**config.mk**
```make
export PLATFORM = asap7
export DESIGN_NAME = prog_instruction_memory
export DESIGN_NICKNAME = d
export VERILOG_FILES = /design/src/rtl/prog_instruction_memory.sv
export SDC_FILE = /design/constraint.sdc
export NUM_CORES = 2
export LEC_CHECK = 0
export BUFFER_PORTS_ARGS = -buffer_cell BUFx2_ASAP7_75t_R
export CAP_MARGIN = 20
export CORE_ASPECT_RATIO = 1.5
export CORE_MARGIN = 1.5
export CORE_UTILIZATION = 68
export CORNER = TC
export DETAILED_ROUTE_END_ITERATION = 16
export PLACE_DENSITY = 0.87
export REMOVE_ABC_BUFFERS = 1
export SLEW_MARGIN = 0
export SYNTH_ARGS = -nofsm -noshare
export SYNTH_HDL_FRONTEND = slang
export SYNTH_SLANG_ARGS = --single-unit
```
**constraint.sdc**
```tcl
# times in ps, capacitances in fF
create_clock -name clk -period 580 [get_ports clk]
set_clock_uncertainty 10 [all_clocks]
set_input_delay 58 -clock clk [delete_from_list [all_inputs] [get_ports clk]]
set_output_delay 58 -clock clk [all_outputs]
set_load 2 [all_outputs]
```
**src/rtl/prog_instruction_memory.sv**
```systemverilog
// rtl/prog_instruction_memory.sv - byte-loadable instruction memory with NOP-guarded fetch port.
// Optional image checksum on chk is built when PROG_IMEM_CHECKSUM_EN is defined.
module prog_instruction_memory #(
  parameter int          DEPTH    = 128,
  parameter logic [31:0] NOP_WORD = 32'hE1A00000
) (
  input  logic                       clk,
  input  logic                       reset,
  input  logic [31:0]                a,
  output logic [31:0]                rd,
  output logic                       misaligned,
  input  logic                       ld_start,
  input  logic                       ld_valid,
  input  logic [7:0]                 ld_byte,
  output logic                       ld_ready,
  input  logic                       ld_done,
  output logic                       busy,
  output logic                       overflow,
  output logic [$clog2(DEPTH+1)-1:0] wcount,
  output logic [31:0]                chk
);

  localparam int CW = $clog2(DEPTH + 1);
  localparam int AW = (DEPTH > 1) ? $clog2(DEPTH) : 1;
  localparam logic [CW-1:0] FULL = CW'(DEPTH);

  typedef enum logic [1:0] {
    S_IDLE   = 2'd0,
    S_LOAD   = 2'd1,
    S_COMMIT = 2'd2
  } state_t;

  state_t        r_state;
  state_t        w_state_nxt;
  logic [31:0]   r_mem [DEPTH];
  logic [CW-1:0] r_wcount;
  logic [CW-1:0] r_wcount_valid;
  logic [1:0]    r_bcnt;
  logic [31:0]   r_asm;
  logic          r_overflow;

  logic          w_full;
  logic          w_restart;
  logic          w_accept;
  logic          w_word_wr;
  logic          w_pad_wr;
  logic          w_pad_drop;
  logic          w_we;
  logic [31:0]   w_asm_nxt;
  logic [31:0]   w_wdata;
  logic [29:0]   w_idx;

  assign w_full     = (r_wcount >= FULL);
  assign ld_ready   = (r_state == S_LOAD) && !w_full;
  assign busy       = (r_state == S_LOAD) || (r_state == S_COMMIT);
  assign w_restart  = ld_start && (r_state != S_COMMIT);
  // A restart cycle never takes a byte, even if one is offered.
  assign w_accept   = (r_state == S_LOAD) && !ld_start && ld_valid && ld_ready;
  assign w_word_wr  = w_accept && (r_bcnt == 2'd3);
  assign w_pad_wr   = (r_state == S_COMMIT) && (r_bcnt != 2'd0) && !w_full;
  assign w_pad_drop = (r_state == S_COMMIT) && (r_bcnt != 2'd0) && w_full;
  assign w_we       = w_word_wr || w_pad_wr;
  assign w_wdata    = w_word_wr ? w_asm_nxt : r_asm;

  // Bytes above the fill point stay zero, so the assembly register doubles as the padded word.
  always_comb begin
    w_asm_nxt = r_asm;
    case (r_bcnt)
      2'd0:    w_asm_nxt = {24'h000000, ld_byte};
      2'd1:    w_asm_nxt[15:8]  = ld_byte;
      2'd2:    w_asm_nxt[23:16] = ld_byte;
      default: w_asm_nxt[31:24] = ld_byte;
    endcase
  end

  always_comb begin
    w_state_nxt = r_state;
    case (r_state)
      S_IDLE: begin
        if (ld_start) w_state_nxt = S_LOAD;
      end
      S_LOAD: begin
        if (ld_start)     w_state_nxt = S_LOAD;
        else if (ld_done) w_state_nxt = S_COMMIT;
      end
      S_COMMIT: w_state_nxt = S_IDLE;
      default:  w_state_nxt = S_IDLE;
    endcase
  end

  always_ff @(posedge clk) begin
    if (reset) begin
      r_state        <= S_IDLE;
      r_wcount       <= '0;
      r_wcount_valid <= '0;
      r_bcnt         <= 2'd0;
      r_asm          <= 32'h0;
      r_overflow     <= 1'b0;
    end else begin
      r_state <= w_state_nxt;
      if (w_restart) begin
        r_wcount   <= '0;
        r_bcnt     <= 2'd0;
        r_asm      <= 32'h0;
        r_overflow <= 1'b0;
      end else if (r_state == S_LOAD) begin
        if (w_accept) begin
          r_bcnt <= r_bcnt + 2'd1;
          r_asm  <= (r_bcnt == 2'd3) ? 32'h0 : w_asm_nxt;
          if (r_bcnt == 2'd3) r_wcount <= r_wcount + 1'b1;
        end else if (ld_valid && w_full) begin
          r_overflow <= 1'b1;
        end
      end else if (r_state == S_COMMIT) begin
        r_bcnt <= 2'd0;
        r_asm  <= 32'h0;
        if (w_pad_wr) begin
          r_wcount       <= r_wcount + 1'b1;
          r_wcount_valid <= r_wcount + 1'b1;
        end else begin
          r_wcount_valid <= r_wcount;
        end
        if (w_pad_drop) r_overflow <= 1'b1;
      end
    end
  end

  // Array has no reset so it can map onto RAM.
  always_ff @(posedge clk) begin
    if (!reset && w_we) r_mem[r_wcount[AW-1:0]] <= w_wdata;
  end

`ifdef PROG_IMEM_CHECKSUM_EN
  logic [31:0] r_chk;

  always_ff @(posedge clk) begin
    if (reset)          r_chk <= 32'h0;
    else if (w_restart) r_chk <= 32'h0;
    else if (w_we)      r_chk <= r_chk ^ w_wdata;
  end

  assign chk = r_chk;
`else
  assign chk = 32'h0;
`endif

  assign w_idx      = a[31:2];
  assign misaligned = (a[1:0] != 2'b00);
  assign overflow   = r_overflow;
  assign wcount     = r_wcount;

  always_comb begin
    rd = NOP_WORD;
    if (!busy && (w_idx < 30'(r_wcount_valid))) rd = r_mem[w_idx[AW-1:0]];
  end

endmodule

```
==> results.toml <==
[floorplanning]
initial_core_util_pct = 68.4
die_area_um2 = 4640
core_area_um2 = 4210
die-height_um = 82.7
fp.dieW_um = 56.1
io_pins = 121
row_count = 294

[power]
vdd_drop_max_mv = 4.48
p_leak_nw = 3270
power_mw = 16.5
cellPowerDensity_nw_per_um2 = 5520

[routing]
ant_nets = 0
vias = 211000
drt_iter0_drc = 5933
drc = 0
dr.pass1.iters = 6
wl_per_cell_um = 3.65
drt-total-wl_um = 82100
vias_per_cell = 9.40

[final_layout]
stdcell_area_um2 = 2990
fillerInstances = 20100
instances_no_fill = 22500
final_util_pct = 70.8
fin_nets = 21500
drive_above_1_share_pct = 33.3
diodes = 0
synthToLayoutAreaGrowth_pct = 3.61

[global_routing]
grt_pass1_wl_um = 116000
grt_remaining_overflow = 0
grt_max_degree = 127
track_usage_pct = 20.2
grt_pass1_vias = 185000

[synthesis]
yosysSeqAreaShare_pct = 42.0
synth-main-ff-cell = "DFFHQNx1"
synth_area_um2 = 2880
ys_ff_latch = 4149
syn_avg_cell_area_um2 = 0.129
synthArstFlopShare_pct = 0
syn_inst = 22300
synth.distinct_cells = 49
ys_warn_count = 1

[timing]
rsz0062_at_grt = "true"
slew_headroom_pct = 8.50
fin_hold_ws_ps = 26.9
setup_slack_ps = -35.3
worst_pin_slew_ps = 293
min_period_ps = 615
setup_viol = 30
slew_viol_final = 0
fmaxAchievable_mhz = 1630
hold_violations = 0
fin_crit_sh_pct = 106

[worst_setup_path]
worstPathCellList = "BUFx8, BUFx6f, BUFx6f, BUFx12f, NAND2x1, OA211x2, INVx1, OA211x2, OA21x2, OA33x2, AOI211x1, AO22x2, BUFx2"
cp_slowest_stage_delay_ps = 52
worst-path-buf-inv = 6
cp-end-kind = "output port"
required_ps = 512
worst_ep_arrival_time_ps = 547
crit_path_start_kind = "input port"
path_class = "in2out"
worst_path_max_delay_cell = "OA33x2"
cp_max_fo = 35
path_delay_family = "compound AO/OA/AOI/OAI gates"

[clock_tree]
clock_path_buffers = 4
cts_tree = "done"
clkTransAtPathRegs_ps = 18
clk_latency_ps = 139
clock_sinks = 4149
htree_levels = 4
clockRootBuffer = "BUFx16f"
cts_buffers = 196

[status]
status = "finished with violations"
violations = "setup timing"

[hold_path]
worstHoldPathType = "in2reg"

[place]
place.gp.congestion = 0.653
placed_cell_area_um2 = 2860
port_buffers = 88
dpl.hpwl_um = 54100
dp_cells = 22000

[run]
cap_violations = 0
where the power goes:
| group | internal (mW) | switching [mW] |
|---|---|---|
| clock network | 4.04 | 3.00 |
| logic | 0.409 | 0.576 |
| registers | 8.43 | 0.00243 |
| total | 12.9 | 3.58 |
sequential cells by signal, summed over array words and instances (netlist names):
register        count
r_state             2
r_mem            4096
r_asm              32
r_wcount_valid      8
overflow            1
r_bcnt              2
wcount              8
placed cells by master (no fill, tap or decap), types with 26 or more instances in the layout:
| master | count |
|---|---|
| OR2x2 | 300 |
| INVx3 | 37 |
| DFFHQNx1 | 4134 |
| OA21x2 | 2576 |
| BUFx6f | 405 |
| NOR2x1 | 168 |
| AOI211x1 | 58 |
| OR3x1 | 198 |
| BUFx3 | 674 |
| AO32x1 | 35 |
| OA33x2 | 42 |
| AOI21x1 | 1821 |
| NAND2x1 | 2888 |
| AO221x1 | 77 |
| BUFx4f | 36 |
| AND2x2 | 1350 |
| OA211x2 | 1079 |
| AO21x1 | 2393 |
| BUFx24 | 204 |
| TIELOx1 | 32 |
| INVx1 | 834 |
| AO33x2 | 26 |
| BUFx10 | 85 |
| NAND2x2 | 51 |
| OAI21x1 | 74 |
| BUFx2 | 158 |
| OR4x1 | 70 |
| AND3x1 | 1553 |
layer usage:
layer	part of all wire, %	GRT usage (%)	routed length [um]	vias up
M1	-	-	-	73900
M2	26	40.5	21100	114000
M3	49	42.4	40300	20500
M4	18	7.50	14800	2293
M5	6.4	7.71	5230	224
M6	0.34	0.199	281	38
M7	0.43	0.712	350	-
kinds of logic after synthesis:
kind of cell	count (synthesis)	synth area share, %
XOR/XNOR	8	0.0445
other	1	0.00152
buffers and inverters	3258	7.61
adder cells (fa/ha/maj)	1	0.00455
AO/OA/AOI/OAI	8257	30.0
flip-flops	4149	42.0
AND/OR/NAND/NOR	6632	20.3
path summary, 6_finish.rpt:
check | depth (start not counted) | startpoint | end | slack [ps]
worst max-delay path | 13 | a[3] | rd[4] | -35
worst min-delay path | 7 | ld_byte[7] | r_asm[15]$_SDFFE_PP0P_ | 27
worst max register to register | 12 | r_state[0]$_SDFFE_PP0P_ | r_mem[114][28]$_DFFE_PP_ | 16
worst min register to register | 1 | r_mem[121][24]$_DFFE_PP_ | r_mem[121][24]$_DFFE_PP_ | 42
layout make-up:
class / count / area, um^2 / area share (%)
Multi-Input combinational cell: 14900 / 1450 / 48.7
Sequential cell: 4149 / 1210 / 40.5
Timing Repair Buffer: 1291 / 147 / 4.91
Clock buffer: 314 / 105 / 3.51
Inverter: 852 / 37.9 / 1.27
Tap cell: 884 / 25.8 / 0.864
Clock inverter: 40 / 5.03 / 0.169
Tie cell: 32 / 1.40 / 0.0469
worst register-to-register path, stage by stage, from the launching register on:
cell and delay (ps):
DFFHQNx1 59, BUFx3 24, BUFx3 19, BUFx3 19, AND4x2 61, OAI21x1 39
OR3x1 73, NOR2x2 23, BUFx10 31, NAND2x2 93, BUFx6f 45, NAND2x1 27
OA21x2 24
timing repair:
item / CTS / global route
pin swaps: 14 / 20
setup buffers: 15 / 14
setup endpoints to repair: 32 / 37
endpoints found under the hold margin: 70 / 0
gates resized for setup: 91 / 41
hold buffers: 73 / 0
cloned: 1 / 4
synthesized netlist by cell type, types with 3 or more instances:
library cell / n / area (um^2)
AO32x1: 37 / 4.32
AND4x1: 12 / 1.22
AO22x1: 14 / 1.84
BUFx12f: 4 / 1.05
BUFx4f: 10 / 1.17
BUFx2: 2159 / 157
NOR2x2: 3 / 0.437
OAI22x1: 24 / 3.50
OR4x1: 71 / 7.25
XNOR2x2: 6 / 0.962
AOI211x1: 58 / 10.1
BUFx3: 199 / 17.4
OA22x2: 9 / 1.31
AO221x1: 80 / 11.7
OA21x2: 2576 / 263
OR5x1: 7 / 0.816
NAND2x1: 2888 / 253
OA211x2: 1079 / 126
NOR2x1: 169 / 14.8
OA222x2: 3 / 0.525
AO21x1: 2409 / 211
AO33x2: 26 / 3.79
OR2x2: 301 / 26.3
OA33x2: 42 / 6.12
BUFx6f: 31 / 4.52
OR3x1: 200 / 17.5
INVx1: 851 / 37.2
AND2x2: 1357 / 119
AND3x1: 1555 / 136
AOI21x1: 1821 / 212
DFFHQNx1: 4149 / 1210
OAI21x1: 74 / 8.63
NAND2x2: 51 / 7.44
AND2x4: 12 / 1.75
through the flow:
| step | setup slack, ps | TNS (ps) |
|---|---|---|
| 6_report | -35.3 | -533 |
| 5_1_grt | -25.9 | -476 |
| 4_1_cts | -30.5 | -580 |
| 3_5_place_dp | -29.4 | -201 |
| 3_3_place_gp | -27.3 | -165 |
| 2_1_floorplan | -1957 | -2429620 |
(Power assumes the default switching activity.)
